$ cat src/rtl/div_sequencer.sv
// Multi-cycle RV64M divide/remainder sequencer: restoring division, one quotient
// bit per cycle, borrowing the shared ALU as an unsigned subtractor/comparator.
module div_sequencer #(
  parameter int XLEN = 64
) (
  input  logic            clk_in,
  input  logic            rst_n_in,
  input  logic            start_in,
  input  logic            flush_in,
  input  logic [XLEN-1:0] dividend_in,
  input  logic [XLEN-1:0] divisor_in,
  input  logic            signed_in,
  input  logic            rem_sel_in,
  input  logic            word_in,
  output logic            busy_out,
  output logic            done_out,
  output logic [XLEN-1:0] result_out,
  output logic [XLEN-1:0] alu_value1_out,
  output logic [XLEN-1:0] alu_value2_out,
  output logic [2:0]      alu_op_signal_out,
  output logic            add_sub_srl_sra_signal_out,
  output logic [2:0]      width_data_signal_out,
  input  logic [XLEN-1:0] alu_result_in,
  input  logic            alu_carry_in
);

  localparam logic [2:0] ALU_OP_ADD_SUB  = 3'b000;
  localparam logic [2:0] MEM_WIDTH_DWORD = 3'b011;

  typedef enum logic [2:0] {S_IDLE, S_PREP, S_ITER, S_FIX, S_DONE} state_t;

  state_t          state_q, state_d;
  logic [XLEN-1:0] a_q, a_d, b_q, b_d;
  logic [XLEN-1:0] q_q, q_d, r_q, r_d, bmag_q, bmag_d;
  logic [XLEN-1:0] result_q, result_d;
  logic [5:0]      cnt_q, cnt_d;
  logic            signed_q, signed_d, rem_q, rem_d, word_q, word_d;
  logic            qneg_q, qneg_d, rneg_q, rneg_d;

  logic [XLEN-1:0] a_eff, b_eff, a_mag, b_mag, min_val, r_prime;
  logic [XLEN-1:0] q_fix, r_fix, sel_fix, fix_res;
  logic            sa, sb, div0, ovf, take;

  always_comb begin
    a_eff = a_q;
    b_eff = b_q;
    if (word_q) begin
      a_eff = signed_q ? {{32{a_q[31]}}, a_q[31:0]} : {32'b0, a_q[31:0]};
      b_eff = signed_q ? {{32{b_q[31]}}, b_q[31:0]} : {32'b0, b_q[31:0]};
    end
    sa      = signed_q & a_eff[XLEN-1];
    sb      = signed_q & b_eff[XLEN-1];
    a_mag   = sa ? -a_eff : a_eff;
    b_mag   = sb ? -b_eff : b_eff;
    min_val = word_q ? 64'hFFFF_FFFF_8000_0000 : 64'h8000_0000_0000_0000;
    div0    = (b_eff == '0);
    ovf     = signed_q & (a_eff == min_val) & (b_eff == '1);
    // The R msb covers divisors >= 2^63, where R' overflows 64 bits.
    r_prime = {r_q[XLEN-2:0], q_q[XLEN-1]};
    take    = r_q[XLEN-1] | ~alu_carry_in;
    q_fix   = qneg_q ? -q_q : q_q;
    r_fix   = rneg_q ? -r_q : r_q;
    sel_fix = rem_q ? r_fix : q_fix;
    fix_res = word_q ? {{32{sel_fix[31]}}, sel_fix[31:0]} : sel_fix;
  end

  always_comb begin
    state_d  = state_q;
    a_d      = a_q;
    b_d      = b_q;
    q_d      = q_q;
    r_d      = r_q;
    bmag_d   = bmag_q;
    result_d = result_q;
    cnt_d    = cnt_q;
    signed_d = signed_q;
    rem_d    = rem_q;
    word_d   = word_q;
    qneg_d   = qneg_q;
    rneg_d   = rneg_q;
    if (flush_in) begin
      state_d = S_IDLE;
    end else begin
      case (state_q)
        S_IDLE: if (start_in) begin
          a_d      = dividend_in;
          b_d      = divisor_in;
          signed_d = signed_in;
          rem_d    = rem_sel_in;
          word_d   = word_in;
          state_d  = S_PREP;
        end
        S_PREP: begin
          bmag_d = b_mag;
          // Special cases skip ITER; FIX still does the select and W extension.
          if (div0 | ovf) begin
            q_d     = div0 ? '1 : a_eff;
            r_d     = div0 ? a_eff : '0;
            qneg_d  = 1'b0;
            rneg_d  = 1'b0;
            state_d = S_FIX;
          end else begin
            q_d     = word_q ? (a_mag << 32) : a_mag;
            r_d     = '0;
            qneg_d  = sa ^ sb;
            rneg_d  = sa;
            cnt_d   = word_q ? 6'd31 : 6'd63;
            state_d = S_ITER;
          end
        end
        S_ITER: begin
          r_d   = take ? alu_result_in : r_prime;
          q_d   = {q_q[XLEN-2:0], take};
          cnt_d = cnt_q - 6'd1;
          if (cnt_q == 6'd0) state_d = S_FIX;
        end
        S_FIX: begin
          result_d = fix_res;
          state_d  = S_DONE;
        end
        S_DONE:  state_d = S_IDLE;
        default: state_d = S_IDLE;
      endcase
    end
  end

  always_ff @(posedge clk_in) begin
    if (!rst_n_in) begin
      state_q  <= S_IDLE;
      a_q      <= '0;
      b_q      <= '0;
      q_q      <= '0;
      r_q      <= '0;
      bmag_q   <= '0;
      result_q <= '0;
      cnt_q    <= '0;
      signed_q <= 1'b0;
      rem_q    <= 1'b0;
      word_q   <= 1'b0;
      qneg_q   <= 1'b0;
      rneg_q   <= 1'b0;
    end else begin
      state_q  <= state_d;
      a_q      <= a_d;
      b_q      <= b_d;
      q_q      <= q_d;
      r_q      <= r_d;
      bmag_q   <= bmag_d;
      result_q <= result_d;
      cnt_q    <= cnt_d;
      signed_q <= signed_d;
      rem_q    <= rem_d;
      word_q   <= word_d;
      qneg_q   <= qneg_d;
      rneg_q   <= rneg_d;
    end
  end

  always_comb begin
    busy_out                   = (state_q != S_IDLE);
    done_out                   = (state_q == S_DONE);
    result_out                 = result_q;
    alu_value1_out             = (state_q == S_ITER) ? r_prime : '0;
    alu_value2_out             = busy_out ? bmag_q : '0;
    alu_op_signal_out          = busy_out ? ALU_OP_ADD_SUB : 3'b000;
    add_sub_srl_sra_signal_out = busy_out;
    width_data_signal_out      = busy_out ? (MEM_WIDTH_DWORD | 3'b100) : 3'b000;
  end

endmodule
$ cat config.mk
export PLATFORM = ihp-sg13g2
export DESIGN_NAME = div_sequencer
export DESIGN_NICKNAME = d
export VERILOG_FILES = /design/src/rtl/div_sequencer.sv
export SDC_FILE = /design/constraint.sdc
export NUM_CORES = 1
export LEC_CHECK = 0
export BUFFER_PORTS_ARGS = -buffer_cell sg13g2_buf_1
export CAP_MARGIN = 20
export CELL_PAD_IN_SITES_DETAIL_PLACEMENT = 1
export CELL_PAD_IN_SITES_GLOBAL_PLACEMENT = 1
export CORE_MARGIN = 35
export CORE_UTILIZATION = 40
export CTS_BUF_LIST = sg13g2_buf_4 sg13g2_buf_8 sg13g2_buf_16
export DETAILED_ROUTE_END_ITERATION = 7
export PLACE_DENSITY = 0.81
export SLEW_MARGIN = 20
export SYNTH_ARGS = -nofsm -noshare
export SYNTH_HDL_FRONTEND = slang
export SYNTH_SLANG_ARGS = --single-unit
$ cat constraint.sdc
create_clock -name clk_in -period 2.1 [get_ports clk_in]
set_input_delay 0.42 -clock clk_in [delete_from_list [all_inputs] [get_ports clk_in]]
set_output_delay 0.42 -clock clk_in [all_outputs]
set_load 0.1 [all_outputs]
==> results.ini, run 1 <==
[status]
run_status = finished clean

[die]
rows = 93
io-pin-count = 401
die_h_um = 426
area_of_the_die_um2 = 182000
fp.dieW_um = 426
floorplan.tapcells = 0
initial_utilization = 0.406
core_area_um2 = 125000

[setup_path]
timing.critical_path.arrival_ns = 2.23
crit_path_max_fanout = 7
worstSetupEndpointType = flip-flop
worstSetupStartpoint = q_q[35]
path_class = reg2reg
library_cell_contributing_the_largest_single_delay_on_the_critical_path = sg13g2_nor4_2
startpoint_of_the_lowest_slack_register_to_register_path = q_q[35]
crit_required_ns = 2.26
nature_of_the_critical_path_startpoint = flip-flop
path_cells = nor4_2 > nand4_1 > buf_1 > nor4_1 > nand2_1 > o21ai_1 > xnor2_1 > a221oi_1 > a21oi_1
slowest_delay_ns = 0.30

[routing]
vias = 28952
drt-wirelength-per-cell_um = 37.4
via_per_inst = 6.34
wirelength_um = 171000
dr.first_iter.drc_count = 2290
drc = 0
antenna_left = 0
drtPass1Iterations = 5

[grt]
grt_max_degree = 9
grt_pass1_wl_um = 242000
grt_peak_use_layer = Metal2
grtUsageTotal = 0.117
global_route.overflow_total = 0
grtUsagemetal3 = 0.198
vias_in_the_first_global_route = 29369
metal2_track_demand_over_resource = 0.270
antenna_found_initial = 0
globalRoutemetal4Util = 0.00641

[sta]
final.period_utilization = 0.985
finalHoldViolations = 0
slew_headroom = 0.791
clock_skew_ns = 0.0142
setup_tns_ns = 0
max_freq_mhz = 484
timing.final.crit_period_ns = 2.07
timing_worst_slew_pin_value_ns = 0.525
fanout_violations = 0
timing.final.max_slew_violations = 0
final-setup-viol-count = 0

[power]
power-per-cell-area_nw_per_um2 = 334
ir_drop_mv = 17.5
p_leak_uw = 3.85

[final_layout]
layout.filler_cells = 9078
mostFrequentLayoutCells = 801 x sg13g2_buf_1, 398 x sg13g2_tiehi, 389 x sg13g2_dfrbpq_1
postLayoutCellArea_um2 = 61200
area_growth_from_synthesis_to_layout_pct = 20.5
postLayoutCoreUtil = 0.489
design.final.nets = 4764
n_antenna_cell = 0
drive_gt1_frac = 0.0735
regArea_um2 = 19500
final_common_cell = sg13g2_buf_1
area_of_the_multi_input_gates_um2 = 26100

[synthesis]
synth-xor-area-share = 0.0669
avgSynthCellArea_um2 = 13.9
yosysTopAreaCellShare = 0.384
yosys_warnings = 1
yosysUniqueCellTypes = 37
synth_comb_area_leader = simple AND/OR/NAND/NOR gates
synth_seq_cells = 398
synth_top_flop_cell = sg13g2_dfrbpq_1
synth_top_area_cell = sg13g2_dfrbpq_1
synth-compound-area-share = 0.162
synthTopCellsByArea = sg13g2_dfrbpq_1 38%, sg13g2_buf_1 6.2%, sg13g2_a21oi_1 6.0%
synth-simple-area-share = 0.256
syn_inst = 3660
syn_area_um2 = 50800
synth.area.mux_share = 0.0264
synth_seq_area_share = 0.384

[clocking]
clock_transition_at_the_register_clock_pins_on_the_worst_setup_and_hold_paths_after_cts_ns = 0.03
latest_clock_arrival_within_the_worst_skew_pair_ns = 0.30
cts.hold.buffers_added = 0
cts-buffers-inserted = 59
clkSinkCount = 398
cts_max_level = 3
clock_tree_from_tritoncts = done
clock_tree.buffer_depth = 3
ctsRootBufferMaster = sg13g2_buf_16

[worst_hold_path]
holdCritStartpoint = result_out[19]
min_path_type = reg2reg

[run]
max_cap_viol_count = 0

[placed_design]
placed_cell_area_um2 = 57900
dp_hpwl_um = 142000
port-buffer-count = 397
routabilityCongestion = 0.575

==> power breakdown <==
part	total (uW)	switching (uW)	internal, uW
registers	10800	181	10600
logic	2730	1770	951
clock network	6960	2460	4500
==> cells by family (layout without fill, tap and decap cells) <==
| group | Yosys count | in the layout |
|---|---|---|
| simple gates | 1494 | 1494 |
| compound gates | 818 | 818 |
| buf+inv | 640 | 1150 |
| flops | 398 | 398 |
| xor+xnor | 234 | 234 |
| mux | 74 | 74 |
| other cells | 2 | 401 |
==> Yosys cell counts (21+ instances only) <==
master	count
sg13g2_or3_1	21
sg13g2_dfrbpq_1	398
sg13g2_buf_4	29
sg13g2_buf_1	437
sg13g2_a21o_1	35
sg13g2_buf_2	90
sg13g2_nor3_1	186
sg13g2_and2_1	115
sg13g2_o21ai_1	296
sg13g2_a21oi_1	338
sg13g2_nand4_1	38
sg13g2_nor2b_1	81
sg13g2_or2_1	38
sg13g2_xnor2_1	132
sg13g2_nand2_1	388
sg13g2_mux2_1	74
sg13g2_a221oi_1	113
sg13g2_nor4_1	54
sg13g2_xor2_1	102
sg13g2_nand2b_1	159
sg13g2_nand3_1	57
sg13g2_a22oi_1	36
sg13g2_nor2_1	288
sg13g2_inv_1	65
==> state kept, by name, indices dropped and copies added, names as in the netlist, 3 cells and up <==
signal      cells
r_q            64
b_q            64
a_q            64
state_q         3
q_q            64
bmag_q         64
cnt_q           6
result_out     64
==> metrics by stage <==
step	worst slack [ns]	total power (uW)	hold WS, ns	instances
2_1_floorplan	0.176	12600	0.264	4059
3_3_place_gp	0.0352	13300	0.273	4484
3_5_place_dp	-0.0152	13400	0.284	4484
4_1_cts	0.00837	20300	0.215	4557
5_1_grt	-0.0440	21000	0.223	4569
6_report	0.0323	20500	0.284	4569
==> worst max-delay path, delay by kind of cell (launching register included) <==
kind | cells | cell delay [ns]
buffers and inverters | 1 | 0.16
AOI/OAI and AO/OA | 3 | 0.42
DFF | 1 | 0.28
and+or+nand+nor | 4 | 0.98
xor gates and xnor gates | 1 | 0.09
==> path summary, 6_finish.rpt <==
path / cells after the start / slack [ns] / endpoint
max reg2reg: 9 / 0.03 / result_out[54]
max: 9 / 0.03 / result_out[54]
min reg2reg: 2 / 0.28 / result_out[19]
min: 2 / 0.28 / result_out[19]
==> layout make-up <==
cell class,count,area share
Clock buffer,65,0.0482
Inverter,66,0.00590
Tie cell,401,0.0475
Timing Repair Buffer,1018,0.153
Clock inverter,1,0.000119
Sequential cell,398,0.319
Multi-Input combinational cell,2620,0.427
==> metal layers <==
layer	share of wire	vias up	routed length (um)
Metal1	-	13974	-
Metal2	0.48	13688	81800
Metal3	0.46	1232	79100
Metal4	0.054	58	9290
Metal5	0.0046	-	783
==> what timing repair did <==
item	in CTS	in global routing
endpoints found under the hold margin	0	0
pin swaps	6	15
setup buffers	7	13
endpoints found under the setup margin	26	194
resized for setup	6	41
Note: power is estimated with default switching activity, not from simulation.
==> run 2: changes to the inputs <==
- CELL_PAD_IN_SITES_DETAIL_PLACEMENT: 1 -> default
- CELL_PAD_IN_SITES_GLOBAL_PLACEMENT: 1 -> default
- PLACE_DENSITY: 0.81 -> 0.67
==> results.ini, run 2 (synthesis results as in run 1) <==
[placed_design]
preCtsSetupSlack_ns = -0.0142
placed_cells = 4472
routabilityCongestion = 0.571
port-buffer-count = 397
dp_hpwl_um = 135000

[final_layout]
final_cell_count_no_fill = 4547
drive_gt1_frac = 0.0693
layout.filler_cells = 7579
final_common_cell = sg13g2_buf_1
design.final.nets = 4742
regArea_um2 = 19500
mostFrequentLayoutCells = 784 x sg13g2_buf_1, 398 x sg13g2_tiehi, 397 x sg13g2_dfrbpq_1
n_antenna_cell = 0
area_growth_from_synthesis_to_layout_pct = 19.5
area_of_the_multi_input_gates_um2 = 26100

[die]
core_area_um2 = 125000
floorplan.tapcells = 0
io-pin-count = 401
area_of_the_die_um2 = 182000
die_h_um = 426
initial_utilization = 0.406
rows = 93
fp.dieW_um = 426

[grt]
vias_in_the_first_global_route = 27738
grtUsageTotal = 0.109
antenna_found_initial = 0
grt_max_degree = 9
global_route.overflow_total = 0
grt_pass1_wl_um = 223000

[setup_path]
library_cell_contributing_the_largest_single_delay_on_the_critical_path = sg13g2_or4_1
nature_of_the_critical_path_startpoint = flip-flop
end_of_the_worst_register_to_register_path = q_q[53]
cp_capture_point = q_q[53]
count_of_cell_instances_traversed_by_the_critical_path = 10
path_cells = or4_1 > or3_1 > or4_1 > nor4_2 > nand3_1 > o21ai_1 > buf_1 > buf_2 > nand3b_1 > a21o_1
crit_path_max_fanout = 7
timing.reg2reg.worst_path_depth = 10
worstPathBufferInverterCount = 2
slowest_delay_ns = 0.32
worstSetupStartpoint = a_q[0]
path_delay_family = simple AND/OR/NAND/NOR gates
startpoint_of_the_lowest_slack_register_to_register_path = a_q[0]
path_class = reg2reg
r2r_setup_slack_ns = 0.05
worstSetupEndpointType = flip-flop
cpMostUsedCell = sg13g2_or4_1
crit_required_ns = 2.28
timing.critical_path.arrival_ns = 2.23

[routing]
drc = 0
dr.first_iter.drc_count = 1975
vias = 28207
wirelength_um = 158000
antenna_left = 0
via_per_inst = 6.20
drt-wirelength-per-cell_um = 34.8
drtPass1Iterations = 5

[sta]
clock_skew_ns = 0.0141
slew_headroom = 0.798
timing.final.crit_period_ns = 2.05
setup_slack_ns = 0.0482
setup_tns_ns = 0
timing.final.max_slew_violations = 0
final.period_utilization = 0.977
fanout_violations = 0
max_freq_mhz = 487
timing_worst_slew_pin_value_ns = 0.506
finalHoldViolations = 0
final.hold.worst_slack_ns = 0.276
final-setup-viol-count = 0

[power]
ir_drop_mv = 5.72
p_int_uw = 16000
share_clk_of_total_power = 0.341
switchingPower_uw = 4260
p_leak_uw = 4.32
power.share.combinational = 0.129
power_uw = 20300
netSwitchingFraction = 0.210
power-per-cell-area_nw_per_um2 = 334
p_seq_frac = 0.531

[status]
run_status = finished clean

[clocking]
clkSinkCount = 398
clock_tree.buffer_depth = 3
clock_transition_at_the_register_clock_pins_on_the_worst_setup_and_hold_paths_after_cts_ns = 0.03
cts.hold.buffers_added = 0
cts-buffers-inserted = 59
ctsRootBufferMaster = sg13g2_buf_16
latest_clock_arrival_within_the_worst_skew_pair_ns = 0.30
clock_tree_from_tritoncts = done
cts_max_level = 3

[run]
max_cap_viol_count = 0

[worst_hold_path]
min_path_type = reg2reg

==> run 2: changes by cell type in the layout (fill, tap and decap cells not counted), sizes merged <==
cell	previous run	this run
buf	1083	1061
==> run 2: power groups by stage <==
| stage | clock [uW] | sequential [uW] | combinational (uW) |
|---|---|---|---|
| final | 6920 | 10800 | 2610 |
| after floorplan | 0 | 10700 | 1880 |
| after detailed placement | 0 | 10900 | 2510 |
| after global routing | 7190 | 10800 | 2810 |
| after CTS | 6920 | 10800 | 2520 |
| after global placement | 0 | 10900 | 2480 |
==> run 2: worst register-to-register path: stages (launching register included) <==
cell,delay (ns)
sg13g2_dfrbpq_1,0.17
sg13g2_or4_1,0.22
sg13g2_or3_1,0.18
sg13g2_or4_1,0.32
sg13g2_nor4_2,0.24
sg13g2_nand3_1,0.16
sg13g2_o21ai_1,0.15
sg13g2_buf_1,0.14
sg13g2_buf_2,0.14
sg13g2_nand3b_1,0.10
sg13g2_a21o_1,0.11
==> run 2: repair_timing <==
item,4_1_cts,5_1_grt
pin swaps,0,7
setup buffers,0,9
gates resized for setup,2,21
setup endpoints to repair,50,130
hold endpoints to repair,0,0
==> run 2: final cells by class <==
cell class	count	area share
Clock buffer	65	0.0486
Timing Repair Buffer	996	0.147
Multi-Input combinational cell	2620	0.430
Clock inverter	1	0.000120
Tie cell	401	0.0479
Sequential cell	398	0.321
Inverter	66	0.00595
==> run 2: how the worst min path moves through the flow <==
| stage | startpoint | to | slack, ns | cells after the start |
|---|---|---|---|---|
| finish | result_out[29] | result_out[29] | 0.28 | 2 |
| global route | divisor_in[24] | b_q[24] | 0.22 | 3 |
| global placement | result_out[29] | result_out[29] | 0.27 | 2 |
| floorplan | bmag_q[42] | bmag_q[42] | 0.26 | 2 |
| CTS | divisor_in[24] | b_q[24] | 0.22 | 3 |
| detailed placement | result_out[29] | result_out[29] | 0.27 | 2 |
==> run 2: metrics by stage <==
stage / area (um2) / util
after floorplan: 53700 / -
after global placement: 57500 / 0.459
after detailed placement: 57500 / 0.460
after CTS: 60500 / 0.483
after global routing: 60700 / 0.485
final: 60700 / 0.485
==> run 2: metal layers <==
metal | vias to the layer above | wire (um) | global-route usage
Metal5 | - | 474 | 0.000297
Metal4 | 52 | 8750 | 0.00342
Metal3 | 1225 | 77000 | 0.192
Metal2 | 12990 | 72100 | 0.243
Metal1 | 13940 | - | -
==> run 3: changes to the inputs <==
- ABC_AREA: default -> 1
- SKIP_LAST_GASP: default -> 1
==> results.ini, run 3 <==
[routing]
drc = 0
drt-wirelength-per-cell_um = 30.8
wirelength_um = 157000
antenna_left = 0
vias = 29994
drtPass1Iterations = 5
via_per_inst = 5.88
dr.first_iter.drc_count = 2074

[power]
ir_drop_mv = 15.5
p_leak_uw = 4.01
power-per-cell-area_nw_per_um2 = 321
power_uw = 20700

[die]
fp.dieW_um = 424
core_area_um2 = 123000
initial_utilization = 0.407
rows = 92
area_of_the_die_um2 = 179000
io-pin-count = 401
die_h_um = 424
floorplan.tapcells = 0

[synthesis]
synth_seq_cells = 398
yosys_warnings = 1
syn_inst = 3790
synthTopCellsByArea = sg13g2_dfrbpq_1 39%, sg13g2_a21oi_1 11%, sg13g2_o21ai_1 9.3%
yosysUniqueCellTypes = 37
yosysTopAreaCellShare = 0.390
synth_top_flop_cell = sg13g2_dfrbpq_1
synth_seq_area_share = 0.390
yosysMostFrequentCell = sg13g2_a21oi_1
synth_top_area_cell = sg13g2_dfrbpq_1
syn_area_um2 = 50000
avgSynthCellArea_um2 = 13.2
ys_top_cells_by_count = 614 x sg13g2_a21oi_1, 513 x sg13g2_o21ai_1, 398 x sg13g2_dfrbpq_1, 386 x sg13g2_nand2_1, 368 x sg13g2_inv_1

[placed_design]
placed_cells = 4988
port-buffer-count = 397
dp_hpwl_um = 133000
routabilityCongestion = 0.564

[sta]
timing_worst_slew_pin_value_ns = 0.465
final.period_utilization = 1.11
finalHoldViolations = 0
setup_tns_ns = -22.93
fanout_violations = 0
final-setup-viol-count = 160
max_freq_mhz = 427
slew_headroom = 0.814
rsz0062_at_grt = true
setup_slack_ns = -0.241
timing.final.max_slew_violations = 0
clock_skew_ns = 0.0132
timing.final.crit_period_ns = 2.34

[final_layout]
n_antenna_cell = 0
drive_gt1_frac = 0.124
mostFrequentLayoutCells = 914 x sg13g2_buf_1, 586 x sg13g2_a21oi_1, 513 x sg13g2_o21ai_1
final_common_cell = sg13g2_buf_1
final_cell_count_no_fill = 5098
area_growth_from_synthesis_to_layout_pct = 28.8
design.final.nets = 5293

[grt]
antenna_found_initial = 0
global_route.overflow_total = 0
grtUsageTotal = 0.109
grt_pass1_wl_um = 222000
vias_in_the_first_global_route = 29373
grt_max_degree = 9

[clocking]
latest_clock_arrival_within_the_worst_skew_pair_ns = 0.31
clock_transition_at_the_register_clock_pins_on_the_worst_setup_and_hold_paths_after_cts_ns = 0.03
clkSinkCount = 398
cts.hold.buffers_added = 0
clock_tree_from_tritoncts = done
cts_max_level = 3
ctsRootBufferMaster = sg13g2_buf_16
clock_tree.buffer_depth = 3
cts-buffers-inserted = 59

[status]
failed_checks = negative setup slack
run_status = finished with violations

[setup_path]
path_cells = nor2_2 > nand3_1 > nor3_2 > nand3_1 > nor3_2 > nand4_1 > buf_4 > nor3_2 > nand3_1 > nor3_2 > nand3_1 > buf_4 > inv_8 > buf_16 > buf_16 > buf_16 > buf_8 > nand3_1 > a221oi_1
library_cell_contributing_the_largest_single_delay_on_the_critical_path = sg13g2_dfrbpq_1
nature_of_the_critical_path_startpoint = flip-flop
worstSetupEndpointType = flip-flop
timing.critical_path.arrival_ns = 2.49
path_class = reg2reg
crit_path_max_fanout = 8
cpMostUsedCell = sg13g2_nand3_1
slowest_delay_ns = 0.18
crit_required_ns = 2.25

[run]
max_cap_viol_count = 0

[worst_hold_path]
min_path_type = reg2reg

[run 3: cell count changes in the layout (fill, tap and decap cells not counted), sizes merged, moves of 91 or more]
cell and change:
nand2b -136, buf +228, nand3 +154, inv +319, nor3 -125, o21ai +217
nand2 +91, a21oi +307, and2 -108
[run 3: per-layer routing]
layer | vias up | share of wire | global-route usage | routed length [um]
Metal1 | 15188 | - | - | -
Metal2 | 13674 | 0.47 | 0.243 | 73100
Metal3 | 1084 | 0.48 | 0.192 | 74900
Metal4 | 48 | 0.052 | 0.00489 | 8120
Metal5 | - | 0.0046 | 0.000813 | 725
[run 3: critical path: cells and delay by family, from the launching register on]
kind / cells / cell delay [ns]
compound gates: 1 / 0.16
buf+inv: 7 / 0.57
flops: 1 / 0.18
simple gates: 11 / 1.26
[run 3: cell families after synthesis]
family / synth area share
compound gates: 0.243
simple gates: 0.210
buf+inv: 0.120
flops: 0.390
xor+xnor: 0.0369
other cells: 0.000290
[run 3: area by class of cell]
class	count	area, um2
multi-input combinational	2624	24900
timing repair buffer	1224	12000
clock inverter	1	7.26
clock buffer	65	2950
fill	7271	58400
inverter	385	2180
tie	401	2910
sequential	398	19500
[run 3: path summary, 6_finish.rpt]
| kind | start | end | slack [ns] | cells after the start |
|---|---|---|---|---|
| worst min-delay path | b_q[38] | b_q[38] | 0.29 | 2 |
| worst max register to register | b_q[15] | r_q[9] | -0.24 | 19 |
| worst min register to register | b_q[38] | b_q[38] | 0.29 | 2 |
| worst max-delay path | b_q[15] | r_q[9] | -0.24 | 19 |
[run 3: per-stage QoR]
stage	util	setup slack [ns]	hold WS, ns	cell area [um2]
6_report	0.524	-0.241	0.290	64400
5_1_grt	0.524	-0.401	0.247	64400
4_1_cts	0.517	-0.289	0.222	63600
3_5_place_dp	0.490	-0.308	0.281	60100
3_3_place_gp	0.489	-0.235	0.280	60100
2_1_floorplan	-	-0.103	0.266	53000
[run 3: what timing repair did]
action / 4_1_cts / 5_1_grt
gates cloned: 0 / 0
setup endpoints to repair: 158 / 233
gates resized for setup: 53 / 106
pin swaps: 36 / 82
setup buffers: 26 / 34
[run 3: power breakdown]
group	switching [uW]	internal (uW)
clock	2420	4500
combinational	1920	1000
sequential	156	10700
